<file path="config.mk">
export PLATFORM = asap7
export DESIGN_NAME = fifo_drain_arbiter
export DESIGN_NICKNAME = d
export VERILOG_FILES = /design/src/rtl/fifo_drain_arbiter.sv
export SDC_FILE = /design/constraint.sdc
export NUM_CORES = 1
export LEC_CHECK = 0
export BUFFER_PORTS_ARGS = -buffer_cell BUFx2_ASAP7_75t_R
export CORE_MARGIN = 0.75
export CORE_UTILIZATION = 40
export CORNER = TC
export CTS_CLUSTER_SIZE = 28
export DETAILED_ROUTE_END_ITERATION = 8
export PLACE_DENSITY = 0.8
export SLEW_MARGIN = 30
export SYNTH_ARGS = -nofsm -noshare
export SYNTH_HDL_FRONTEND = slang
export SYNTH_SLANG_ARGS = --single-unit
export TNS_END_PERCENT = 1
</file>
<file path="constraint.sdc">
# times in ps, capacitances in fF
create_clock -name clock -period 400 [get_ports clock]
set_input_delay 20 -clock clock [delete_from_list [all_inputs] [get_ports clock]]
set_output_delay 20 -clock clock [all_outputs]
set_load 2 [all_outputs]
</file>
<file path="src/rtl/fifo_drain_arbiter.sv">
// fifo_drain_arbiter: round-robin drain scheduler sharing one downstream
// consumer between NUM_SRC synchronous FIFOs. Pops at most one FIFO per cycle,
// stays on a source for up to MAX_BURST words, and lets an almost-full source
// preempt a non-urgent burst. The popped head word is registered into a
// valid/ready output stage, giving one cycle of pop-to-output latency.
module fifo_drain_arbiter #(
  parameter int NUM_SRC   = 4,
  parameter int WIDTH     = 32,
  parameter int MAX_BURST = 4
) (
  input  logic                       clock,
  input  logic                       rstn,
  input  logic                       enable,
  input  logic [NUM_SRC-1:0]         src_empty,
  input  logic [NUM_SRC-1:0]         src_almost_full,
  input  logic [NUM_SRC*WIDTH-1:0]   src_rd_data,
  output logic [NUM_SRC-1:0]         src_rd_en,
  output logic                       out_valid,
  input  logic                       out_ready,
  output logic [WIDTH-1:0]           out_data,
  output logic [$clog2(NUM_SRC)-1:0] out_src
);

  localparam int IDX_W = $clog2(NUM_SRC);
  localparam int CNT_W = $clog2(MAX_BURST + 1);

  typedef enum logic {
    S_IDLE  = 1'b0,
    S_BURST = 1'b1
  } state_t;

  state_t           state_q, state_d;
  logic [IDX_W-1:0] grant_q, grant_d;
  logic [IDX_W-1:0] rr_ptr_q, rr_ptr_d;
  logic [CNT_W-1:0] burst_cnt_q, burst_cnt_d;
  logic             out_valid_q, out_valid_d;
  logic [WIDTH-1:0] out_data_q, out_data_d;
  logic [IDX_W-1:0] out_src_q, out_src_d;

  logic [WIDTH-1:0]   head [NUM_SRC];
  logic [NUM_SRC-1:0] urgent;
  logic [NUM_SRC-1:0] grant_oh;
  logic               can_load;
  logic               any_ne;
  logic               other_urgent;
  logic               burst_end;

  logic               urg_found;
  logic               ne_found;
  logic [IDX_W-1:0]   urg_idx;
  logic [IDX_W-1:0]   ne_idx;
  logic [IDX_W-1:0]   scan_idx;
  logic [IDX_W-1:0]   sel_idx;

  logic               pop;
  logic [IDX_W-1:0]   pop_idx;

  // Split the flat head-data bus and derive per-source urgency and load space.
  always_comb begin
    for (int i = 0; i < NUM_SRC; i++) begin
      head[i] = src_rd_data[i*WIDTH +: WIDTH];
    end
    urgent       = src_almost_full & ~src_empty;
    any_ne       = |(~src_empty);
    can_load     = !out_valid_q || out_ready;
    grant_oh     = NUM_SRC'(1) << grant_q;
    other_urgent = |(urgent & ~grant_oh);
  end

  // Scan sources starting just after rr_ptr, wrapping; urgent sources win,
  // otherwise the first non-empty source in the same order is taken.
  always_comb begin
    urg_found = 1'b0;
    ne_found  = 1'b0;
    urg_idx   = '0;
    ne_idx    = '0;
    scan_idx  = '0;
    for (int k = 1; k <= NUM_SRC; k++) begin
      scan_idx = IDX_W'((int'(rr_ptr_q) + k) % NUM_SRC);
      if (!urg_found && urgent[scan_idx]) begin
        urg_found = 1'b1;
        urg_idx   = scan_idx;
      end
      if (!ne_found && !src_empty[scan_idx]) begin
        ne_found = 1'b1;
        ne_idx   = scan_idx;
      end
    end
    sel_idx = urg_found ? urg_idx : ne_idx;
  end

  // Burst terminates on count limit, source drained, enable drop, or a
  // different source becoming urgent while the current one is not.
  always_comb begin
    burst_end = (burst_cnt_q == CNT_W'(MAX_BURST)) ||
                src_empty[grant_q] ||
                !enable ||
                (other_urgent && !urgent[grant_q]);
  end

  // Scheduler next-state: grant selection, burst accounting and pop decision.
  always_comb begin
    state_d     = state_q;
    grant_d     = grant_q;
    rr_ptr_d    = rr_ptr_q;
    burst_cnt_d = burst_cnt_q;
    pop         = 1'b0;
    pop_idx     = grant_q;

    unique case (state_q)
      S_IDLE: begin
        if (enable && any_ne) begin
          grant_d = sel_idx;
          pop_idx = sel_idx;
          state_d = S_BURST;
          if (can_load) begin
            pop         = 1'b1;
            burst_cnt_d = CNT_W'(1);
          end else begin
            burst_cnt_d = '0;
          end
        end
      end

      S_BURST: begin
        if (burst_end) begin
          // The end cycle is the single bubble between grants.
          rr_ptr_d    = grant_q;
          burst_cnt_d = '0;
          state_d     = S_IDLE;
        end else if (can_load) begin
          pop         = 1'b1;
          burst_cnt_d = burst_cnt_q + CNT_W'(1);
        end
      end

      default: begin
        state_d = S_IDLE;
      end
    endcase
  end

  // Pop strobe is combinational and forced low while reset is asserted.
  always_comb begin
    src_rd_en = '0;
    if (pop && rstn) begin
      src_rd_en = NUM_SRC'(1) << pop_idx;
    end
  end

  // Output stage: a pop loads a new word (retiring any accepted one in the
  // same edge); otherwise an accepted word empties the stage.
  always_comb begin
    out_valid_d = out_valid_q;
    out_data_d  = out_data_q;
    out_src_d   = out_src_q;
    if (pop) begin
      out_valid_d = 1'b1;
      out_data_d  = head[pop_idx];
      out_src_d   = pop_idx;
    end else if (out_ready) begin
      out_valid_d = 1'b0;
    end
  end

  // Scheduler state registers.
  always_ff @(posedge clock or negedge rstn) begin
    if (!rstn) begin
      state_q     <= S_IDLE;
      grant_q     <= '0;
      rr_ptr_q    <= IDX_W'(NUM_SRC - 1);
      burst_cnt_q <= '0;
    end else begin
      state_q     <= state_d;
      grant_q     <= grant_d;
      rr_ptr_q    <= rr_ptr_d;
      burst_cnt_q <= burst_cnt_d;
    end
  end

  // Output stage registers; reset discards any un-accepted word.
  always_ff @(posedge clock or negedge rstn) begin
    if (!rstn) begin
      out_valid_q <= 1'b0;
      out_data_q  <= '0;
      out_src_q   <= '0;
    end else begin
      out_valid_q <= out_valid_d;
      out_data_q  <= out_data_d;
      out_src_q   <= out_src_d;
    end
  end

  assign out_valid = out_valid_q;
  assign out_data  = out_data_q;
  assign out_src   = out_src_q;

endmodule
</file>
# Word level (Yosys, flattened, before mapping)
# Cells that the tools add are included.
totals:
  ff_bits: 43
  mem_bits_ro: 0
  latch_bits: 0
  ramBits: 0
  out_inout_bits: 39
  mem_count: 0
  inputBits: 140
op_classes:
  n_mux: 56
  n_eq_ne: 3
  reduce_logical: 29
  add_sub_neg: 5
  order_cmp: 6
  mul: 0
  n_shift: 2
  n_div: 0
  n_bitwise: 6
op_table:
  columns: ["cell", "n"]
  rows:
  - ["32-bit binary-select mux with 2-bit select", 1]
  - ["32-bit two-way mux", 2]
  - ["1-bit two-way mux", 25]
  - ["2-bit two-way mux", 11]
  - ["1-bit binary-select mux with 2-bit select", 10]
  - ["2-bit by 3-bit less-than comparator with 1-bit output, second input constant", 5]
  - ["1-bit logical NOT", 11]
  - ["1-bit logical AND", 9]
  - ["3-bit two-way mux", 3]
  - ["4-bit AND", 2]
  - ["4-bit NOT", 2]
  - ["4-bit OR reduction", 2]
  - ["1-bit by 2-bit left shift with 4-bit output, first input constant", 2]
  - ["3-bit case mux with 2 select lines", 1]
  - ["2-bit by 1-bit adder with 2-bit output, second input constant", 2]
  - ["2-bit adder, second input constant", 2]
  - ["1-bit logical OR", 4]
  - ["4-bit two-way mux", 1]
  - ["1-bit case mux with 2 select lines", 2]
  - ["2-bit AND reduction", 2]
  - ["3-bit by 1-bit adder with 3-bit output, second input constant", 1]
  - ["3-bit equality test, second input constant", 1]
  - ["3-bit greater-or-equal comparator, second input constant", 1]
  - ["3-bit by 1-bit inequality test with 1-bit output, second input constant", 1]
  - ["4 further kinds", 4]

# Logic depth before layout (Yosys ltp)
# Gate-level depths: netlist of the first run.
depth:
  word_depth: 21
  ltp_mapped: 11
  depth_no_buf: 9

# Worst setup path before layout of the first run
# No wires, ideal clock.
synth_timing:
  kind: "register to register"
  start: "register rr_ptr_q[0]"
  end: "register out_data_q[29] (netlist: out_data[29])"
  slack_ps: 66.3
  path_buffers: 2
  setup_ps: 21.5
  synth_period_minus_slack_ps: 333.7
  path_stages_with_launch: 12
  required_ps: 378.5
  arrival_time_ps: 312.2
  path_cell_list: "DFFASRHQNx1 BUFx3 INVx2 AND2x2 AND5x1 AOI211x1 AO31x2 INVx4 BUFx3 AND2x2 AO21x1 AO221x1"
synth_via:
  elab_chain_len: 20
  word_cells_on_any_way: 56
  cone_classes: "add/sub (4); mux (37); bitwise (1); reduce/logical (14)"
synth_lines:
  columns: ["item", "line", "source"]
  rows:
  - ["start, declared", "34", "logic [IDX_W-1:0] rr_ptr_q, rr_ptr_d;"]
  - ["start signal, assigned", "171", "rr_ptr_q <= IDX_W'(NUM_SRC - 1);"]
  - ["start signal, assigned", "176", "rr_ptr_q <= rr_ptr_d;"]
  - ["2-bit by 1-bit adder with 2-bit output", "79", "scan_idx = IDX_W'((int'(rr_ptr_q) + k) % NUM_SRC);"]
  - ["1-bit binary-select mux with 2-bit select", "80", "if (!urg_found && urgent[scan_idx]) begin"]
  - ["1-bit two-way mux (implied by the code)", "80", null]
  - ["1-bit two-way mux", "80", null]
  - ["1-bit logical NOT", "80", null]
  - ["1-bit logical AND", "80", null]
  - ["1-bit two-way mux", "80", null]
  - ["1-bit logical NOT", "80", null]
  - ["[... 3 more ...]", null, null]
  - ["1-bit logical AND", "80", null]
  - ["2-bit two-way mux or 1-bit two-way mux (tied branches)", "80", null]
  - ["2-bit two-way mux (*)", "89", "sel_idx = urg_found ? urg_idx : ne_idx;"]
  - ["2-bit two-way mux (*)", "112", "if (enable && any_ne) begin"]
  - ["2-bit two-way mux (*)", null, null]
  - ["2-bit NOT with 3-bit output (implied by the code) (*)", "159", "out_data_d = head[pop_idx];"]
  - ["32-bit binary-select mux with 2-bit select (*)", "159", null]
  - ["32-bit two-way mux (implied by the code) (*) (2 in a row)", "159", null]
  - ["end signal, assigned", "189", "out_data_q <= out_data_d;"]
  - ["end, declared", "37", "logic [WIDTH-1:0] out_data_q, out_data_d;"]
# Mark *: on every way between the ends. The rest lies on a longest branch, timed or not. The select of a mux whose other input is x is not followed.
# A chain may end at the register's enable or synchronous reset.

# Worst setup path after layout of the first run
layout_timing:
  start: "register rr_ptr_q[1]"
  end: "output port src_rd_en[1]"
layout_via:
  elab_chain_len: 18
  word_cells_on_any_way: 54
  cone_classes: "add/sub (4); shift (1); mux (35); reduce/logical (14)"
layout_lines:
  columns: ["item", "line", "source"]
  rows:
  - ["2-bit by 1-bit adder with 2-bit output", "79", null]
  - ["1-bit binary-select mux with 2-bit select", "80", null]
  - ["1-bit two-way mux (implied by the code)", "80", null]
  - ["1-bit two-way mux", "80", null]
  - ["1-bit logical NOT", "80", null]
  - ["1-bit logical AND", "80", null]
  - ["1-bit two-way mux", "80", null]
  - ["1-bit logical NOT", "80", null]
  - ["[... 2 more ...]", null, null]
  - ["1-bit logical NOT", "80", null]
  - ["1-bit logical AND", "80", null]
  - ["2-bit two-way mux or 1-bit two-way mux (tied branches)", "80", null]
  - ["2-bit two-way mux (*)", "89", null]
  - ["2-bit two-way mux (*)", "112", null]
  - ["2-bit two-way mux (*)", null, null]
  - ["1-bit by 2-bit left shift with 4-bit output (*)", "147", "src_rd_en = NUM_SRC'(1) << pop_idx;"]
  - ["4-bit two-way mux (*)", "146", "if (pop && rstn) begin"]
  - ["end, declared", "17", "output logic [NUM_SRC-1:0] src_rd_en,"]
# Marks and branches as above.

==> results of run 1 <==
[per-stage QoR]
stage	setup TNS (ps)	area, µm²	instances	hold slack, ps	utilization
4_1_cts	-0.00572	67.6	709	0.894	0.546
2_1_floorplan	0	52.2	452	-6.67	-
3_3_place_gp	0	66.4	698	59.7	0.537
3_5_place_dp	-0.129	66.4	698	59.7	0.537
6_report	0	68.9	718	0.119	0.557
5_1_grt	-6.91	68.9	718	0.365	0.557
[cells in the final DEF, fill, tap and decap left out, types with 2 or more instances in the layout]
master,instances
OR3x1,6
NAND2x1,12
DFFASRHQNx1,43
AND5x1,2
AND2x2,100
AOI22x1,4
AO221x1,33
INVx2,5
OA211x2,7
AO22x1,6
AO32x1,3
BUFx2,176
AND4x1,2
AO21x1,45
BUFx3,20
AND2x4,5
AO31x2,2
AND3x1,6
OR4x1,2
OA21x2,32
TIEHIx1,43
BUFx4,5
OR2x2,3
INVx1,48
NOR2x1,8
BUFx6f,6
AO22x2,2
[critical path, stage by stage (launching register included)]
cell,delay [ps]
DFFASRHQNx1,66
BUFx3,31
BUFx6f,21
AO32x1,29
OR4x1,33
OA211x2,41
AO22x2,36
AND2x4,26
AND2x4,19
BUFx6f,16
[flip-flops by register name (all words and copies together), names as in the netlist]
signal	cells
rr_ptr_q	2
out_data	32
out_src	2
burst_cnt_q	3
out_valid	1
grant_q	2
state_q	1
[layout make-up]
type / count / share of cell area
Clock buffer: 6 / 0.00846
Sequential cell: 43 / 0.237
Clock inverter: 1 / 0.00106
Tap cell: 82 / 0.0347
Tie cell: 43 / 0.0273
Timing Repair Buffer: 202 / 0.227
Inverter: 54 / 0.0362
Multi-Input combinational cell: 287 / 0.429
[cell families (layout without fill, tap and decap cells)]
logic type,Yosys count,after routing,synth area share
and+or+nand+nor,147,147,0.260
AOI/OAI and AO/OA,140,140,0.322
buffers and inverters,79,263,0.0932
DFF,43,43,0.324
other,1,43,0.000869
[worst paths after layout]
kind                                 to  depth (start not counted)
min                         out_data[5]                          2
min in group clock         out_data[27]                          3
max reg2reg                out_data[14]                         10
max in group asynchronous   rr_ptr_q[1]                          2
max                        src_rd_en[1]                          9
min reg2reg                  out_src[1]                          2
[timing repair]
item / in CTS / in global routing
setup buffers: 3 / 9
resized for setup: 4 / 17
hold buffers: 1 / 0
setup endpoints to repair: 12 / 4
pin swaps: 1 / 5
hold endpoints to repair: 1 / 0
[power by group]
part | switching [mW] | leakage (nW) | total (mW) | internal [mW]
sequential | 0.0267 | 7.26 | 0.228 | 0.202
combinational | 0.282 | 44.7 | 0.593 | 0.311
clock | 0.0410 | 0.742 | 0.0673 | 0.0263
[routing by layer]
metal,routed length [µm],up-vias
M1,-,1824
M2,461,2451
M3,645,395
M4,149,105
M5,64,0
M6,0,0
M7,0,-
==> results.py, run 1 <==
metrics = {
    "run_status": {
        "status": "complete, no violations",
    },
    "job": {
        "max_cap_violations": 0,
    },
    "setup_path": {
        "crit_fanout": 6,
        "timing.rr.start": "rr_ptr_q[1]",
        "critPathLaunchType": "flip-flop",
        "crit_start": "rr_ptr_q[1]",
        "arrival_ps": 376,
        "r2r_setup_slack_ps": 13,
        "setup.worst_path.end_class": "output pin",
        "worst_ep_required_time_ps": 380,
        "critical_path_class": "flip-flop to output pin",
    },
    "global_route": {
        "grt_max_degree": 63,
        "first_global_vias": 4605,
        "grt_util_m4": 0.0287,
        "grt_pass1_wl_um": 2040,
        "grt_overflow": 0,
        "use_m3": 0.203,
        "use_m2": 0.208,
        "grt-busiest-layer": "M2",
        "grt_use_total": 0.0952,
    },
    "place": {
        "hpwl_um": 1040,
        "port_buffers": 178,
        "gp_congestion": 0.565,
        "place_ws_ps": -0.129,
    },
    "synth": {
        "yosysSeqAreaShare": 0.324,
        "syn_area_um2": 50.4,
        "yosys-top-cells-count": "104 x AND2x2, 50 x INVx1, 45 x AO21x1",
        "yosysUniqueCellTypes": 35,
        "ys_ff_latch": 43,
        "synth.most_common_cell": "AND2x2",
        "async_flop_share": 1.00,
        "syn_inst": 410,
        "ys_warn_count": 1,
        "syn_area_per_cell_um2": 0.123,
        "synth.area.top_cells": "DFFASRHQNx1 32%, AND2x2 18%, AO221x1 9.6%",
        "synthFlopType": "DFFASRHQNx1",
        "synth_top_area_frac": 0.324,
        "yosys.area.top_type": "DFFASRHQNx1",
    },
    "die": {
        "dieArea_um2": 162,
        "die_width_um": 12.7,
        "die_h_um": 12.7,
        "rows": 41,
        "initial_core_util": 0.407,
        "placeableCoreArea_um2": 124,
        "io-pin-count": 179,
    },
    "timing": {
        "worst_pin_slew_ps": 140,
        "finalHoldViolations": 0,
        "setup-violations-final": 0,
        "fmax_ghz": 2.52,
        "max-slew-margin-rel": 0.561,
        "slew_viol_final": 0,
        "fin_ws_ps": 3.62,
        "post-route-period-util": 0.991,
        "fin_crit_ps": 396,
        "rsz0062_at_grt": "true",
        "finalClockSkew_ps": 4.11,
    },
    "final_layout": {
        "fillers": 679,
        "regArea_um2": 16.3,
        "multi_input_area_um2": 29.6,
        "syn2layout_area_growth_pct": 36.9,
        "n_antenna_cell": 0,
        "drive_gt1_frac": 0.577,
        "fin_nets": 776,
    },
    "routing": {
        "drtIter0Drc": 137,
        "drt_first_pass_iters": 4,
        "vias_per_cell": 6.65,
        "ant_nets": 0,
        "wirelength_um": 1320,
        "drc": 0,
        "wire_per_inst_um": 1.84,
        "num_vias": 4775,
    },
    "power_and_ir_drop": {
        "power_density_mw_per_mm2": 12900,
        "ir_drop_mv": 5.91,
        "total_power_uw": 889,
        "p_leak_nw": 52.7,
    },
    "clock_network": {
        "cts_root_buffer": "BUFx4",
        "numCtsBuffers": 5,
        "clk_pin_slew_ps": 25,
        "cts.path.max_buffers": 2,
        "worstSkewPairLatency_ps": 56,
        "htreeDepth": 2,
        "cts_sinks": 43,
        "cts_tree": "built",
    },
    "hold_path": {
        "hold_path.class": "primary input to async pin",
    },
}
(Power assumes the default switching activity.)
==> run 2, diff against run 1 <==
Settings changed: SETUP_SLACK_MARGIN set to 50.0.
==> run 2 against run 1 <==
Effect of this change: utilization rose by 0.58 points; non-clock buffer count rose by 5; highest routed layer unchanged; sequential share of layout area fell by 0.24 points; power rose by 2.9%; design area rose by 1.0%; clock power barely moved; largest cell class unchanged.
==> results.py, run 2 (same netlist as run 1, synthesis figures left out) <==
metrics = {
    "run_status": {
        "status": "complete, no violations",
    },
    "final_layout": {
        "mostFrequentLayoutCell": "BUFx2",
        "fin_nets": 782,
        "n_antenna_cell": 0,
        "final_core_util": 0.563,
        "largest_register_ffs": 32,
        "fillers": 666,
        "final_cell_mix": "176 x BUFx2, 101 x AND2x2, 47 x INVx1, 45 x AO21x1",
        "drive_gt1_frac": 0.589,
        "syn2layout_area_growth_pct": 38.3,
    },
    "timing": {
        "finalHoldViolations": 0,
        "fmax_ghz": 2.54,
        "finalClockSkew_ps": 3.62,
        "slew_viol_final": 0,
        "worst_pin_slew_ps": 139,
        "setup_tns_ps": 0,
        "setup-violations-final": 0,
        "fin_crit_ps": 394,
        "post-route-period-util": 0.984,
        "max-slew-margin-rel": 0.565,
        "rsz0062_at_grt": "true",
        "fin_ws_ps": 6.38,
        "holdWs_ps": 0.376,
    },
    "setup_path": {
        "r2r_setup_slack_ps": 17,
        "path_buf_inv": 3,
        "max_stage_delay_ps": 67,
        "critPathTopFamily": "compound AO/OA/AOI/OAI gates",
        "cp_slowest_cell": "DFFASRHQNx1",
        "arrival_ps": 374,
        "critical_path_class": "flip-flop to output pin",
        "crit_fanout": 6,
        "setup.worst_path.end_class": "output pin",
        "critPathLaunchType": "flip-flop",
        "crit_chain": "BUFx3 -> BUFx6f -> AO32x1 -> OR4x1 -> OA211x2 -> AO22x2 -> AND2x4 -> AND2x4 -> BUFx6f",
        "worst_ep_required_time_ps": 380,
    },
    "routing": {
        "drt_first_pass_iters": 4,
        "vias_per_cell": 6.67,
        "num_vias": 4829,
        "drc": 0,
        "drtIter0Drc": 113,
        "ant_nets": 0,
        "wire_per_inst_um": 1.91,
        "wirelength_um": 1380,
    },
    "clock_network": {
        "cts_sinks": 43,
        "htreeDepth": 2,
        "clk_pin_slew_ps": 25,
        "cts_tree": "built",
        "cts.path.max_buffers": 2,
        "cts_root_buffer": "BUFx4",
        "numCtsBuffers": 5,
        "worstSkewPairLatency_ps": 56,
    },
    "job": {
        "max_cap_violations": 0,
    },
    "die": {
        "die_width_um": 12.7,
        "rows": 41,
        "dieArea_um2": 162,
        "initial_core_util": 0.407,
        "io-pin-count": 179,
        "die_h_um": 12.7,
        "placeableCoreArea_um2": 124,
    },
    "power_and_ir_drop": {
        "seqPwrFrac": 0.250,
        "ir_drop_mv": 5.97,
        "p_switching_uw": 360,
        "combinationalPowerShare": 0.676,
        "internal_power_uw": 555,
        "clock_power_share": 0.074,
        "p_leak_nw": 53.8,
        "power_density_mw_per_mm2": 13100,
        "p_sw_frac": 0.394,
        "total_power_uw": 915,
    },
    "global_route": {
        "first_global_vias": 4738,
        "grt_overflow": 0,
        "grt_use_total": 0.101,
        "grt_pass1_wl_um": 2150,
        "grt_max_degree": 44,
    },
    "hold_path": {
        "hold_path.class": "primary input to async pin",
    },
    "place": {
        "port_buffers": 178,
        "gp_congestion": 0.565,
        "place_ws_ps": -0.129,
        "hpwl_um": 1040,
    },
}
## run 2: routing by layer
layer / wire, µm / global-route usage
M2: 488 / 0.220
M3: 684 / 0.218
M4: 145 / 0.0287
M5: 64 / 0.0249
M6: 0 / 0
M7: 0 / 0
## run 2: final cells by class
type                            instances  area [µm²]  area share
Tie cell                               43        1.88      0.0270
Clock buffer                            6       0.583     0.00838
Timing Repair inverter                  1      0.0583    0.000838
Tap cell                               82        2.39      0.0343
Timing Repair Buffer                  207        16.3       0.233
Inverter                               54        2.51      0.0360
Clock inverter                          1      0.0729     0.00105
Sequential cell                        43        16.3       0.234
Multi-Input combinational cell        287        29.6       0.425
## run 2: power groups by stage
stage	clock network, mW	registers (mW)	logic [mW]
2_1_floorplan	0	0.229	0.449
3_3_place_gp	0	0.236	0.541
3_5_place_dp	0	0.237	0.551
4_1_cts	0.0682	0.229	0.607
5_1_grt	0.0719	0.232	0.647
6_report	0.0673	0.229	0.619
## run 2: final timing paths
kind,to,start,cells after the start
max,src_rd_en[1],rr_ptr_q[1],9
min,out_data[5],rstn,2
max reg2reg,out_data[14],rr_ptr_q[1],10
min reg2reg,out_src[1],out_src[1],2
max in group asynchronous,rr_ptr_q[1],rstn,2
min in group clock,out_data[27],src_rd_data[91],3
## run 2: what timing repair did
action	4_1_cts	5_1_grt
hold endpoints to repair	1	0
setup buffers	13	3
gates resized for setup	17	11
gates cloned	2	0
setup endpoints to repair	37	37
pin swaps	7	3
hold buffers	1	0
## run 2: metrics by stage
| stage | cell area [µm²] | instances |
|---|---|---|
| 3_3_place_gp | 66.4 | 698 |
| 5_1_grt | 69.6 | 724 |
| 4_1_cts | 69.1 | 721 |
| 3_5_place_dp | 66.4 | 698 |
| 6_report | 69.6 | 724 |
| 2_1_floorplan | 52.2 | 452 |
## run 2: worst register-to-register path: cells and delay by family, from the launching register on
| family | cells | stage delay (ps) |
|---|---|---|
| compound gates | 5 | 170 |
| simple gates | 2 | 67 |
| flops | 1 | 67 |
| buf+inv | 3 | 74 |
==> run 3, diff against run 2 <==
Settings changed: PLACE_DENSITY 0.8 to 0.67.
==> run 3 against run 2 <==
Effect of this change: design area rose by 1.5%; critical path depth grew 3; register-to-register slack improved by 5 ps; sequential power is essentially flat; power up 3.6%; routed wire length increased by 4.4%; global-route usage grew 0.56 points; worst setup slack better by 16 ps; critical endpoint is now out_data[23]; largest power group unchanged.
==> results.py, run 3 (same netlist as run 1, synthesis figures left out) <==
metrics = {
    "run_status": {
        "status": "complete, no violations",
    },
    "global_route": {
        "first_global_vias": 4820,
        "grt_pass1_wl_um": 2230,
        "grt_overflow": 0,
        "grt_max_degree": 34,
        "grt_use_total": 0.107,
    },
    "die": {
        "io-pin-count": 179,
        "die_width_um": 12.7,
        "rows": 41,
        "die_h_um": 12.7,
        "initial_core_util": 0.407,
        "dieArea_um2": 162,
        "placeableCoreArea_um2": 124,
    },
    "clock_network": {
        "numCtsBuffers": 5,
        "worstSkewPairLatency_ps": 58,
        "cts.path.max_buffers": 2,
        "cts_sinks": 43,
        "htreeDepth": 2,
        "clk_pin_slew_ps": 26,
        "cts_tree": "built",
        "cts_root_buffer": "BUFx4",
    },
    "routing": {
        "drtIter0Drc": 112,
        "drc": 0,
        "num_vias": 4882,
        "drt_first_pass_iters": 4,
        "ant_nets": 0,
        "wirelength_um": 1440,
        "vias_per_cell": 6.64,
        "wire_per_inst_um": 1.96,
    },
    "timing": {
        "fin_crit_ps": 378,
        "post-route-period-util": 0.945,
        "rsz0062_at_grt": "true",
        "worst_pin_slew_ps": 106,
        "max-slew-margin-rel": 0.668,
        "finalClockSkew_ps": 4.42,
        "setup_tns_ps": 0,
        "slew_viol_final": 0,
        "fmax_ghz": 2.64,
        "setup-violations-final": 0,
        "finalHoldViolations": 0,
    },
    "final_layout": {
        "largest_register_ffs": 32,
        "drive_gt1_frac": 0.588,
        "syn2layout_area_growth_pct": 40.4,
        "fin_nets": 792,
        "n_antenna_cell": 0,
        "final_cell_mix": "184 x BUFx2, 101 x AND2x2, 48 x INVx1, 45 x AO21x1",
        "mostFrequentLayoutCell": "BUFx2",
    },
    "setup_path": {
        "crit_start": "rr_ptr_q[0]",
        "timing.rr.start": "rr_ptr_q[0]",
        "critical_path_class": "flip-flop to flip-flop",
        "reg2reg_to": "out_data[23]",
        "critPathLaunchType": "flip-flop",
        "r2r_setup_slack_ps": 22,
        "reg2reg_depth": 12,
        "crit_fanout": 8,
        "arrival_ps": 432,
        "worst_ep_required_time_ps": 454,
        "setup.worst_path.end_class": "flip-flop",
    },
    "power_and_ir_drop": {
        "seqPwrFrac": 0.241,
        "internal_power_uw": 578,
        "total_power_uw": 948,
        "clock_power_share": 0.085,
        "power_density_mw_per_mm2": 13400,
        "p_leak_nw": 54.6,
        "ir_drop_mv": 6.11,
        "p_switching_uw": 370,
        "combinationalPowerShare": 0.674,
        "p_sw_frac": 0.390,
    },
    "hold_path": {
        "hold_path.class": "primary input to async pin",
    },
    "place": {
        "port_buffers": 178,
        "hpwl_um": 1030,
        "gp_congestion": 0.570,
    },
    "job": {
        "max_cap_violations": 0,
    },
}
[run 3: power groups by stage]
stage / Clock (mW) / Sequential, mW / Combinational, mW
5_1_grt: 0.0854 / 0.231 / 0.669
3_3_place_gp: 0 / 0.234 / 0.550
3_5_place_dp: 0 / 0.235 / 0.553
6_report: 0.0807 / 0.228 / 0.639
2_1_floorplan: 0 / 0.229 / 0.449
4_1_cts: 0.0820 / 0.228 / 0.635
[run 3: how the worst max path moves through the flow]
| stage | to | slack [ps] | cells after the start |
|---|---|---|---|
| floorplan | out_data[29] | 66 | 11 |
| global placement | out_data[15] | 8 | 9 |
| detailed placement | out_data[15] | 2 | 9 |
| CTS | src_rd_en[3] | 24 | 8 |
| global route | src_rd_en[3] | 13 | 8 |
| finish | out_data[23] | 22 | 12 |
[run 3: worst max-delay path, stage by stage (launching register included)]
cell and delay (ps):
DFFASRHQNx1 68, BUFx3 31, OR3x1 33, AND5x1 27, AOI211x1 17, AO31x2 38, BUFx6f 24, BUFx3 19
BUFx4f 23, INVx4 14, AND2x2 22, OA21x2 22, AO221x1 29
[run 3: what timing repair did]
item | in CTS | in global routing
cloned | 4 | 0
gates resized for setup | 23 | 0
setup buffers | 17 | 2
endpoints found under the hold margin | 23 | 5
pin swaps | 8 | 3
hold buffers | 3 | 5
setup endpoints to repair | 36 | 38
[run 3: metrics by stage]
| step | utilization | hold WS (ps) | area (µm²) | setup WS [ps] | instances |
|---|---|---|---|---|---|
| detailed placement | 0.536 | 41.4 | 66.3 | 1.94 | 696 |
| floorplan | - | -6.67 | 52.2 | 66.3 | 452 |
| global route | 0.571 | 0.151 | 70.7 | 12.9 | 735 |
| CTS | 0.567 | 0.580 | 70.2 | 24.3 | 728 |
| global placement | 0.536 | 39.5 | 66.3 | 8.22 | 696 |
| finish | 0.571 | 0.637 | 70.7 | 21.9 | 735 |
[run 3: layout make-up]
cell class / count / area, µm²
Fill cell: 741 / 53.0
Multi-Input combinational cell: 287 / 29.5
Timing Repair Buffer: 216 / 17.1
Sequential cell: 43 / 16.3
Inverter: 54 / 2.51
Tap cell: 82 / 2.39
Tie cell: 43 / 1.88
Clock buffer: 8 / 0.860
Timing Repair inverter: 2 / 0.204
[run 3: per-layer routing]
metal / track usage / wire, µm
M2: 0.222 / 483
M3: 0.225 / 699
M4: 0.0272 / 137
M5: 0.0477 / 123
M6: 0 / 0
M7: 0 / 0
